`src/rtl/imc_ctrl_pkg.sv`:
```
// Shared types and constants for the in-memory-compute macro sequencer.
// Pin bundle layout mirrors the macro's registered control interface.
package imc_ctrl_pkg;

  localparam int ROWS       = 16;
  localparam int DUMMY_ROWS = 8;
  localparam int ADC_BITS   = 4;

  typedef enum logic [1:0] {
    OP_WRITE = 2'd0,
    OP_READ  = 2'd1,
    OP_MAC   = 2'd2,
    OP_RSVD  = 2'd3
  } op_e;

  typedef enum logic [2:0] {
    S_IDLE,
    S_WRITE,
    S_PRE,
    S_EVAL,
    S_SENSE,
    S_CAPTURE,
    S_RESP
  } state_e;

  typedef struct packed {
    logic [ROWS-1:0]       wwl;
    logic [DUMMY_ROWS-1:0] wwld;
    logic [ROWS-1:0]       rwl;
    logic [ROWS-1:0]       rwlb;
    logic [ROWS-1:0]       din;
    logic                  we;
    logic                  pre_sram;
    logic                  pre_vlsa;
    logic                  pre_clsa;
    logic                  pre_a;
    logic                  saen;
    logic                  vclp;
    logic                  en;
  } macro_pins_t;

  function automatic logic [ROWS-1:0] row_onehot(input logic [3:0] idx);
    row_onehot      = '0;
    row_onehot[idx] = 1'b1;
  endfunction

endpackage

```
`src/rtl/imc_phase_timer.sv`:
```
// Loadable 4-bit down-counter shared by every timed sequencer state.
// o_done is high while the count sits at zero.
module imc_phase_timer (
  input  logic       clk,
  input  logic       rst_n,
  input  logic       i_load,
  input  logic [3:0] i_load_val,
  output logic       o_done
);

  logic [3:0] r_count;

  // NOTE: sequential state uses non-blocking assignments so every register samples pre-edge values.
  always_ff @(posedge clk or negedge rst_n) begin
    if (!rst_n) begin
      r_count <= '0;
    end else if (i_load) begin
      r_count <= i_load_val;
    end else if (r_count != 4'd0) begin
      r_count <= r_count - 4'd1;
    end
  end

  assign o_done = (r_count == 4'd0);

endmodule

```
`src/rtl/imc_macro_ctrl.sv`:
```
// Sequencer turning valid/ready commands into SRAM IMC macro pin timing.
// Macro pins are registered from the next state so strobes move one edge after a decision.
module imc_macro_ctrl
  import imc_ctrl_pkg::*;
#(
  parameter int PRE_CYCLES = 2,
  parameter int WL_CYCLES  = 2,
  parameter int SA_CYCLES  = 1
) (
  input  logic                  clk,
  input  logic                  rst_n,
  input  logic                  cmd_valid,
  output logic                  cmd_ready,
  input  logic [1:0]            cmd_op,
  input  logic [4:0]            cmd_addr,
  input  logic [15:0]           cmd_data,
  output logic                  rsp_valid,
  input  logic                  rsp_ready,
  output logic [63:0]           rsp_data,
  output logic                  rsp_err,
  output logic [ROWS-1:0]       WWL,
  output logic [DUMMY_ROWS-1:0] WWLD,
  output logic [ROWS-1:0]       RWL,
  output logic [ROWS-1:0]       RWLB,
  output logic [ROWS-1:0]       Din,
  output logic                  WE,
  output logic                  PRE_SRAM,
  output logic                  PRE_VLSA,
  output logic                  PRE_CLSA,
  output logic                  PRE_A,
  output logic                  SAEN,
  output logic                  VCLP,
  output logic                  EN,
  input  logic [ROWS-1:0]       SA_OUT,
  input  logic [ADC_BITS-1:0]   ADC0_OUT,
  input  logic [ADC_BITS-1:0]   ADC1_OUT,
  input  logic [ADC_BITS-1:0]   ADC2_OUT,
  input  logic [ADC_BITS-1:0]   ADC3_OUT,
  input  logic [ADC_BITS-1:0]   ADC4_OUT,
  input  logic [ADC_BITS-1:0]   ADC5_OUT,
  input  logic [ADC_BITS-1:0]   ADC6_OUT,
  input  logic [ADC_BITS-1:0]   ADC7_OUT,
  input  logic [ADC_BITS-1:0]   ADC8_OUT,
  input  logic [ADC_BITS-1:0]   ADC9_OUT,
  input  logic [ADC_BITS-1:0]   ADC10_OUT,
  input  logic [ADC_BITS-1:0]   ADC11_OUT,
  input  logic [ADC_BITS-1:0]   ADC12_OUT,
  input  logic [ADC_BITS-1:0]   ADC13_OUT,
  input  logic [ADC_BITS-1:0]   ADC14_OUT,
  input  logic [ADC_BITS-1:0]   ADC15_OUT
);

  localparam logic [3:0] PRE_LOAD = 4'(PRE_CYCLES - 1);
  localparam logic [3:0] WL_LOAD  = 4'(WL_CYCLES - 1);
  localparam logic [3:0] SA_LOAD  = 4'(SA_CYCLES - 1);

  state_e      r_state, w_next_state;
  op_e         r_op, w_op;
  logic [4:0]  r_addr, w_addr;
  logic [15:0] r_data, w_data;
  logic        r_started;
  logic        r_rsp_valid;
  logic [63:0] r_rsp_data;
  logic        r_rsp_err;
  macro_pins_t r_pins, w_pins;
  logic        w_accept;
  logic        w_is_mac;
  logic        w_load;
  logic [3:0]  w_load_val;
  logic        w_timer_done;
  logic [63:0] w_adc_word;

  // r_started keeps cmd_ready low until the first edge after reset release.
  assign cmd_ready = r_started && (r_state == S_IDLE) && !r_rsp_valid;
  assign w_accept  = cmd_valid && cmd_ready;

  // Pin decode looks at the incoming command on the accept edge, the latched copy afterwards.
  assign w_op     = w_accept ? op_e'(cmd_op) : r_op;
  assign w_addr   = w_accept ? cmd_addr : r_addr;
  assign w_data   = w_accept ? cmd_data : r_data;
  assign w_is_mac = (w_op == OP_MAC);

  assign w_adc_word = {ADC15_OUT, ADC14_OUT, ADC13_OUT, ADC12_OUT,
                       ADC11_OUT, ADC10_OUT, ADC9_OUT,  ADC8_OUT,
                       ADC7_OUT,  ADC6_OUT,  ADC5_OUT,  ADC4_OUT,
                       ADC3_OUT,  ADC2_OUT,  ADC1_OUT,  ADC0_OUT};

  imc_phase_timer u_timer (
    .clk        (clk),
    .rst_n      (rst_n),
    .i_load     (w_load),
    .i_load_val (w_load_val),
    .o_done     (w_timer_done)
  );

  // NOTE: every always_comb output gets a default first so no path can infer a latch.
  always_comb begin
    w_next_state = r_state;
    case (r_state)
      S_IDLE: begin
        if (w_accept) begin
          case (op_e'(cmd_op))
            OP_WRITE:        w_next_state = S_WRITE;
            OP_READ, OP_MAC: w_next_state = S_PRE;
            default:         w_next_state = S_RESP;
          endcase
        end
      end
      S_WRITE:   if (w_timer_done) w_next_state = S_IDLE;
      S_PRE:     if (w_timer_done) w_next_state = S_EVAL;
      S_EVAL:    if (w_timer_done) w_next_state = S_SENSE;
      S_SENSE:   if (w_timer_done) w_next_state = S_CAPTURE;
      S_CAPTURE: w_next_state = S_RESP;
      S_RESP:    if (rsp_ready) w_next_state = S_IDLE;
      default:   w_next_state = S_IDLE;
    endcase
  end

  always_comb begin
    w_load     = (w_next_state != r_state);
    w_load_val = 4'd0;
    case (w_next_state)
      S_WRITE, S_EVAL: w_load_val = WL_LOAD;
      S_PRE:           w_load_val = PRE_LOAD;
      S_SENSE:         w_load_val = SA_LOAD;
      default:         w_load_val = 4'd0;
    endcase
  end

  always_comb begin
    w_pins = '0;
    case (w_next_state)
      S_WRITE: begin
        w_pins.we  = 1'b1;
        w_pins.din = w_data;
        if (w_addr[4]) w_pins.wwld = DUMMY_ROWS'(1) << w_addr[2:0];
        else           w_pins.wwl  = row_onehot(w_addr[3:0]);
      end
      S_PRE: begin
        w_pins.pre_sram = 1'b1;
        w_pins.pre_vlsa = !w_is_mac;
        w_pins.pre_clsa = w_is_mac;
        w_pins.pre_a    = w_is_mac;
      end
      S_EVAL, S_SENSE: begin
        // A dummy-row READ leaves RWL at zero, which senses dummy row 0.
        if (w_is_mac) begin
          w_pins.rwl  = w_data;
          w_pins.rwlb = ~w_data;
          w_pins.vclp = 1'b1;
        end else if (!w_addr[4]) begin
          w_pins.rwl = row_onehot(w_addr[3:0]);
        end
        if (w_next_state == S_SENSE) begin
          w_pins.saen = !w_is_mac;
          w_pins.en   = w_is_mac;
        end
      end
      S_CAPTURE: begin
        w_pins.saen = !w_is_mac;
        w_pins.en   = w_is_mac;
        w_pins.vclp = w_is_mac;
      end
      default: w_pins = '0;
    endcase
  end

  always_ff @(posedge clk or negedge rst_n) begin
    if (!rst_n) begin
      r_state     <= S_IDLE;
      r_op        <= OP_WRITE;
      r_addr      <= '0;
      r_data      <= '0;
      r_started   <= 1'b0;
      r_pins      <= '0;
      r_rsp_valid <= 1'b0;
      r_rsp_data  <= '0;
      r_rsp_err   <= 1'b0;
    end else begin
      r_started   <= 1'b1;
      r_state     <= w_next_state;
      r_pins      <= w_pins;
      r_rsp_valid <= (w_next_state == S_RESP);
      if (w_accept) begin
        r_op       <= w_op;
        r_addr     <= cmd_addr;
        r_data     <= cmd_data;
        r_rsp_data <= '0;
        r_rsp_err  <= (w_op == OP_RSVD);
      end else if (r_state == S_CAPTURE) begin
        r_rsp_data <= (r_op == OP_MAC) ? w_adc_word : {48'b0, SA_OUT};
      end
    end
  end

  assign rsp_valid = r_rsp_valid;
  assign rsp_data  = r_rsp_data;
  assign rsp_err   = r_rsp_err;
  assign WWL       = r_pins.wwl;
  assign WWLD      = r_pins.wwld;
  assign RWL       = r_pins.rwl;
  assign RWLB      = r_pins.rwlb;
  assign Din       = r_pins.din;
  assign WE        = r_pins.we;
  assign PRE_SRAM  = r_pins.pre_sram;
  assign PRE_VLSA  = r_pins.pre_vlsa;
  assign PRE_CLSA  = r_pins.pre_clsa;
  assign PRE_A     = r_pins.pre_a;
  assign SAEN      = r_pins.saen;
  assign VCLP      = r_pins.vclp;
  assign EN        = r_pins.en;

endmodule

```
`config.mk`:
```
export PLATFORM = ihp-sg13g2
export DESIGN_NAME = imc_macro_ctrl
export DESIGN_NICKNAME = d
export VERILOG_FILES = /design/src/rtl/imc_ctrl_pkg.sv /design/src/rtl/imc_phase_timer.sv /design/src/rtl/imc_macro_ctrl.sv
export SDC_FILE = /design/constraint.sdc
export NUM_CORES = 1
export LEC_CHECK = 0
export BUFFER_PORTS_ARGS = -buffer_cell sg13g2_buf_2
export CAP_MARGIN = 25
export CORE_ASPECT_RATIO = 0.75
export CORE_UTILIZATION = 25
export DETAILED_ROUTE_END_ITERATION = 6
export PLACE_DENSITY = 0.47
export SYNTH_ARGS = -nofsm -noshare
export SYNTH_HDL_FRONTEND = slang
export SYNTH_SLANG_ARGS = --single-unit
```
`constraint.sdc`:
```
create_clock -name clk -period 4.03 [get_ports clk]
set_input_delay 0.6045 -clock clk [delete_from_list [all_inputs] [get_ports clk]]
set_output_delay 0.6045 -clock clk [all_outputs]
set_load 0.01 [all_outputs]
```
# Yosys cells after proc, flatten, opt, wreduce, memory -nomap -nowiden
# Index checks and enable logic that the tools add are counted.
[word_totals]
register_bits = 177
inputBits = 107
output_inout_bits = 147
[classes]
add_sub_neg = 1
magnitude_cmp = 2
n_eq_ne = 18
shifts = 1
mux = 31
n_bitwise = 1
n_reduce_logical = 15
[op_table]
columns = ["cell", "n"]
rows = [
  ["$mux W64", 3],
  ["$mux W16", 4],
  ["$mux W32", 1],
  ["$mux W24", 1],
  ["$pmux W3 S7", 1],
  ["$eq A3 B3 Y1 const B", 6],
  ["$mux W3", 6],
  ["$mux W17", 1],
  ["$not A16 Y16", 1],
  ["$eq A3 B2 Y1 const B", 4],
  ["$mux W4", 3],
  ["$pmux W3 S2", 2],
  ["$eq A2 B2 Y1 const B", 4],
  ["$mux W8", 1],
  ["$shl A1 B3 Y8 const A", 1],
  ["$eq A3 B1 Y1 const B", 2],
  ["$lt A4 B5 Y1 const B", 1],
  ["$mux W1", 5],
  ["$mux W5", 1],
  ["$demux W1 S4", 1],
  ["$ge A4 B1 Y1 const B", 1],
  ["$logic_and A1 B1 Y1", 4],
  ["$logic_not A4 Y1", 1],
  ["$reduce_bool A2 Y1", 2],
  ["other kinds (10)", 12],
]

# Depth between registers and ports, before layout
# Gate-level depths: netlist of the first run.
[logic_depth]
ltp_word = 12
mapped_depth = 11

# Modules after synthesis
# Synthesis of the first run repeated with hierarchy kept, for this count alone.
[unflattened]
hier_cells = 723
hier_area_um2 = 13901.8
[by_module_without_submodules]
columns = ["mod", "n_inst", "cells_per_inst", "area_each_um2", "seq_area_each_um2"]
rows = [
  ["imc_macro_ctrl", 1, 703, 13537.1, 8426.1],
  ["imc_phase_timer", 1, 20, 364.7, 196.0],
]

# Least setup slack after synthesis of the first run
# Ideal clock, no wire load.
[synth_path]
path_type = "input port to flip-flop"
start = "input port cmd_valid"
end = "register u_timer.r_count[0]"
setup_ns = 0.122
arrival_ns = 1.513
required_time_ns = 3.908
setup_slack_ns = 2.395
path_stages = 6
n_path_buf = 1
cell_sequence = "nor2b_1 nand4_1 and3_1 buf_16 a221oi_1 mux2_1"
[synth_via]
elab_chain_len = 7
[synth_rtl]
columns = ["item", "line_no", "text"]
rows = [
  ["from (decl)", "imc_macro_ctrl.sv:12", "input logic cmd_valid,"],
  ["$logic_and A1 B1 Y1 (*)", "imc_macro_ctrl.sv:75", "assign w_accept = cmd_valid && cmd_ready;"],
  ["$mux W3 (*)", "imc_macro_ctrl.sv:101", "if (w_accept) begin"],
  ["$pmux W3 S7 (*)", "imc_macro_ctrl.sv:99", "case (r_state)"],
  ["$eq A3 B1 Y1 / $eq A3 B2 Y1 (equally long branches)", "imc_macro_ctrl.sv:122", "case (w_next_state)"],
  ["$reduce_or A3 Y1 (no line)", "--", ""],
  ["$mux W1", "imc_macro_ctrl.sv:122", ""],
  ["$mux W4", "imc_phase_timer.sv:17", "end else if (i_load) begin"],
  ["to (signal assigned)", "imc_phase_timer.sv:18", "r_count <= i_load_val;"],
  ["to (signal assigned)", "imc_phase_timer.sv:20", "r_count <= r_count - 4'd1;"],
  ["to (decl)", "imc_phase_timer.sv:11", "logic [3:0] r_count;"],
]
# Every way passes the cells marked *; elsewhere a longest branch is shown, timed or not.
# A chain may end at the register's enable or synchronous reset.

==> metrics.yaml, run 1 <==
routed_wl_um: 36200
dp_hpwl_um: 28800
grt-ovfl-total: 0
min-delay-path-class: "register to register"
synthCells: 733
vias: 6276
synthFlopType: "dfrbpq_1"
slew_violations: 0
p_int_mw: 4.96
route.metal4.wl_um: 191
worst_path_max_delay_cell: "nand4_1"
r2r_end: "RWLB[3]"
antenna_found_initial: 0
syn_to_final_growth_pct: 27.0
yosys_warnings: 1
start_util_pct: 25.4
diodes: 0
synth_top_area_cell: "dfrbpq_1"
worstHoldEndpoint: "rsp_data[53]"
synth-seq-area-share_pct: 60.4
ctsHoldBuffers: 0
grt_pass1_vias: 7026
synth.top_cells.by_count: "176 x dfrbpq_1, 88 x nand3_1, 72 x nand2_1"
layout-drive-gt1-share_pct: 30.8
clk_pin_slew_worst_paths_ps: 30
syn_nets: 840
core_um2: 56200
route.metal3.wl_um: 16500
holdCritStartpoint: "rsp_data[53]"
cts_sinks: 176
p_per_area_nw_per_um2: 366
finalClockSkew_ps: 7.23
drtAntennaViolNets: 0
switchingPower_mw: 1.68
worst_pin_slew_ps: 805
finalNetCount: 1177
crit_start: "u_timer.r_count[0]"
die_area_um2: 75300
synth_seq_cells: 176
crit_chain: "nor4_2 -> nand2b_1 -> and4_1 -> nand4_1 -> buf_2 -> a21oi_1"
power_mw: 6.64
critical-path-top-delay-family: "simple AND/OR/NAND/NOR gates"
rows: 54
cts_resized: 0
drcViolationCount: 0
peakVddDrop_mv: 2.34
ys_types: 36
leakage_nw: 2490
whs_path_depth: 2
power_frac_comb_pct: 24.6
syn_area_per_cell_um2: 19.5
startpoint_type: "register"
swShare_pct: 25.3
dr.max_layer_used: "Metal4"
cts_tree: "built"
timing.slew.headroom_pct: 67.9
fmax_mhz: 433
cts_buffers: 49
end_kind: "register"
rr_worst_depth: 6
vias_per_cell: 5.79
critical_path_required_ps: 4270
finalSetupTns_ps: 0
setup_violations: 0
drtIter0Drc: 295
max_cap_violations: 0
arrival_ps: 2550
violations: "fanout limit"
fin_cells: 1084
cp_max_fo: 8
die_w_um: 311
finalHoldViolCount: 0
synth_area_leaders: "dfrbpq_1 60%, mux2_1 6.4%, nand3_1 5.6%"
seq_power_share_pct: 48.6
gr-usage-all-layers_pct: 6.27
place_inst: 1019
worst-path-buf-inv: 1
syn-cell-area_um2: 14300
cts_setup_buffers: 0
post-synth-top-count-cell: "dfrbpq_1"
grt_pass1_wl_um: 53500
p_clk_share_pct: 26.8
cts-root-buf: "buf_8"
synth_top_area_share_pct: 60.4
drv_fanout: 1
finalCriticalPeriod_ps: 2310
htree_levels: 5
metal2_length_um: 19600
grt_max_degree: 17
reg2reg_from: "u_timer.r_count[0]"
portBuffers: 253
rsz0062_at_grt: "false"
r2r_setup_slack_ps: 1720
clockBufferDepth: 3
max_stage_delay_ps: 740
die_h_um: 242
utilization_pct: 32.2
ios: 254
place_congestion: 0.539
crit_type: "register to register"
nWellTaps: 0
wl_per_cell_um: 33.4
first_pass_iters: 4
status: "finished with violations"
clock_latency_ps: 370
finalCritPeriodShare_pct: 57.2
## routing by layer
layer	GRT usage, %	up-vias
Metal3	10.5	24
Metal5	0	-
Metal1	-	3328
Metal2	15.1	2924
Metal4	0	0
## layout by cell type (no fill, tap or decap), types with 17 or more instances in the layout
master,instances
and2_1,25
a21oi_1,62
buf_2,255
buf_1,94
a22oi_1,17
mux2_1,50
buf_8,33
dfrbpq_1,176
nor2_1,56
nand2_1,72
nor2b_1,23
nand3_1,88
inv_1,20
nor3_1,42
## registers in the layout (all words and copies together), names as in the netlist, 2 cells and up
register	flops
rsp_data	64
Din	16
RWLB	16
RWL	16
WWL	16
r_data	16
WWLD	8
r_addr	5
u_timer.r_count	4
r_state	3
r_op	2
## cell type report
type,count,area (µm²)
timing repair buffer,349,3000
clock buffer,49,1500
multi-input combinational,486,4850
inverter,7,74.4
tie,1,7.26
clock inverter,16,87.1
sequential,176,8620
fill,3705,38100
## tightest hold or removal path, cell delays in order (launching register included)
cell and delay (ps):
dfrbpq_1 170, nand2_1 30, a21oi_1 50
## stage by stage
step / hold WS [ps] / worst slack [ps] / cell area [µm²]
floorplan: 297 / 2400 / 14300
global placement: 284 / 1540 / 16500
detailed placement: 286 / 1520 / 16500
CTS: 293 / 1710 / 18100
global route: 305 / 1530 / 18100
finish: 290 / 1720 / 18100
## power by group through the flow
stage / Sequential (mW) / Combinational [mW] / Clock, mW
3_5_place_dp: 3.25 / 1.65 / 0
3_3_place_gp: 3.25 / 1.66 / 0
2_1_floorplan: 3.29 / 1.03 / 0
4_1_cts: 3.23 / 1.66 / 1.81
6_report: 3.23 / 1.63 / 1.78
5_1_grt: 3.26 / 1.80 / 1.89
## how the worst max path moves through the flow
stage | endpoint | slack (ps) | cells after the start
finish | RWLB[3] | 1720 | 6
global route | RWLB[3] | 1530 | 6
CTS | RWLB[10] | 1710 | 6
detailed placement | RWLB[9] | 1520 | 7
global placement | RWLB[9] | 1540 | 7
floorplan | u_timer.r_count[0] | 2400 | 6
## cell families after synthesis
group,Yosys count,synth area share (%)
simple gates,338,20.5
flops,176,60.4
compound gates,97,6.93
buf+inv,70,5.64
mux,51,6.49
other cells,1,0.0508
(Power assumes the default switching activity.)
==> run 2: changes to the inputs <==
- PLACE_DENSITY: 0.47 -> 0.49
- clock period: 4.03 -> 2 ns (I/O delays scaled with it)
==> metrics.yaml, run 2 (same netlist as run 1, synthesis figures left out) <==
clk_pin_slew_worst_paths_ps: 30  # about the same
p_int_mw: 10.0  # +100%
place_worst_setup_slack_ps: 267  # -1250 ps
setup_violations: 0  # unchanged
worst_path_max_delay_cell: "and4_1"
cts_resized: 0  # unchanged
rows: 54  # unchanged
ctsHoldBuffers: 0  # unchanged
vias: 6415  # +2.2%
violations: "fanout limit"
drtIter0Drc: 286  # -3.1%
crit_chain: "nor4_2 -> buf_1 -> nand3b_1 -> and4_1 -> inv_16 -> buf_1 -> nand3_1 -> buf_1 -> nor3_1"
finalHoldViolCount: 0  # unchanged
route.metal4.wl_um: 239  # +25%
die_w_um: 311  # unchanged
seq_power_share_pct: 48.4  # -0.2 points
finalNetCount: 1201  # +2.0%
status: "finished with violations"
nWellTaps: 0  # unchanged
portBuffers: 253  # unchanged
timing.slew.headroom_pct: 85.6  # +18 points
diodes: 0  # unchanged
vias_per_cell: 5.79  # about the same
die_h_um: 242  # unchanged
place_congestion: 0.535  # -0.76%
leakage_nw: 2470  # -0.71%
htree_levels: 5  # unchanged
largest_reg_flops: 64  # unchanged
min-delay-path-class: "input port to register"
slew_violations: 0  # unchanged
route.metal3.wl_um: 17100  # +3.9%
drcViolationCount: 0  # unchanged
p_clk_share_pct: 26.7  # about the same
drv_fanout: 1  # unchanged
layout_common_cells: "263 x buf_2, 176 x dfrbpq_1, 108 x buf_1"
clock_latency_ps: 380  # about the same
drtAntennaViolNets: 0  # unchanged
cp_max_fo: 8  # unchanged
gr-usage-all-layers_pct: 6.45  # +0.19 points
layout-drive-gt1-share_pct: 31.0  # +0.24 points
cts-root-buf: "buf_8"
core_um2: 56200  # unchanged
finalCriticalPeriod_ps: 1710  # -595 ps
cts_tree: "built"
rr_worst_depth: 9  # +3
max_stage_delay_ps: 240  # -500 ps
worst_pin_slew_ps: 361  # -444 ps
endpoint: "WWL[3]"
first_pass_iters: 6  # +2
finalSetupTns_ps: 0  # unchanged
crit_start: "u_timer.r_count[0]"
swShare_pct: 25.6  # +0.31 points
p_per_area_nw_per_um2: 735  # +100%
power_frac_comb_pct: 24.9  # +0.3 points
grt_max_degree: 17  # unchanged
antenna_found_initial: 0  # unchanged
cts_buffers: 49  # unchanged
grt_pass1_wl_um: 55100  # +2.9%
start_util_pct: 25.4  # unchanged
cts_sinks: 176  # unchanged
ios: 254  # unchanged
finalCritPeriodShare_pct: 85.6  # +28 points
grt_pass1_vias: 7126  # +1.4%
max_cap_violations: 0  # unchanged
final_common_cell: "buf_2"
timing.final.ws_setup_ps: 288  # -1440 ps
metal2_length_um: 20000  # +2.3%
r2r_end: "WWL[3]"
startpoint_type: "register"
cts_setup_buffers: 0  # unchanged
clockBufferDepth: 3  # unchanged
r2r_setup_slack_ps: 290  # -1440 ps
end_kind: "register"
critical_path_required_ps: 2240  # -2030 ps
dp_hpwl_um: 29700  # +3.3%
rsz0062_at_grt: "false"
finalClockSkew_ps: 12.3  # +5.05 ps
fmax_mhz: 584  # +35%
grt-ovfl-total: 0  # unchanged
crit_top_cell: "buf_1"
syn_to_final_growth_pct: 28.5
switchingPower_mw: 3.45  # +110%
peakVddDrop_mv: 9.42  # +300%
die_area_um2: 75300  # unchanged
reg2reg_from: "u_timer.r_count[0]"
routed_wl_um: 37400  # +3.1%
crit_type: "register to register"
arrival_ps: 1950  # -600 ps
wl_per_cell_um: 33.7  # +0.91%
utilization_pct: 32.6  # +0.39 points
## run 2: cell types whose count changed in the layout (fill, tap and decap cells not counted)
cell / change
buf_1: +14
buf_2: +8
buf_8: +2
## run 2: layout make-up
cell class,instances,area (µm²)
clock buffer,49,1500
clock inverter,16,87.1
fill,3734,37900
inverter,7,74.4
multi-input combinational,486,4850
sequential,176,8620
tie,1,7.26
timing repair buffer,373,3220
## run 2: per-layer routing
metal	vias up	share of wire (%)	track usage, %
Metal5	-	0	0
Metal2	3004	54	15.3
Metal3	27	46	10.9
Metal1	3384	-	-
Metal4	0	0.64	0.0460
## run 2: worst max-delay path: cells and delay by family (launching register included)
kind	cells	cell delay (ps)
AND/OR/NAND/NOR	5	830
buffers and inverters	4	560
flip-flops	1	200
## run 2: per-stage QoR
step                      cells  cell area [µm²]  hold slack (ps)  power [mW]
after CTS                  1108            18400             61.6        13.6
after floorplan             733            14300              297        8.69
after global placement     1043            16800              283        9.97
after global routing       1108            18400             61.8        14.1
final                      1108            18400              103        13.5
after detailed placement   1043            16800              287        9.96
## run 2: worst min path at each step
stage                             from           end  slack [ps]  depth (start not counted)
after floorplan                r_op[1]       r_op[1]         300                          1
after detailed placement  rsp_data[27]  rsp_data[27]         290                          2
after global placement    rsp_data[42]  rsp_data[42]         280                          2
after global routing      ADC10_OUT[3]  rsp_data[43]          60                          3
final                     ADC12_OUT[0]  rsp_data[48]         100                          3
after CTS                 ADC12_OUT[0]  rsp_data[48]          60                          3
## run 2: power groups by stage
stage          logic [mW]  registers, mW  clock network [mW]
3_5_place_dp         3.40           6.57                   0
3_3_place_gp         3.40           6.57                   0
2_1_floorplan        2.07           6.62                   0
4_1_cts              3.41           6.53                3.67
6_report             3.36           6.52                3.61
5_1_grt              3.70           6.60                3.82
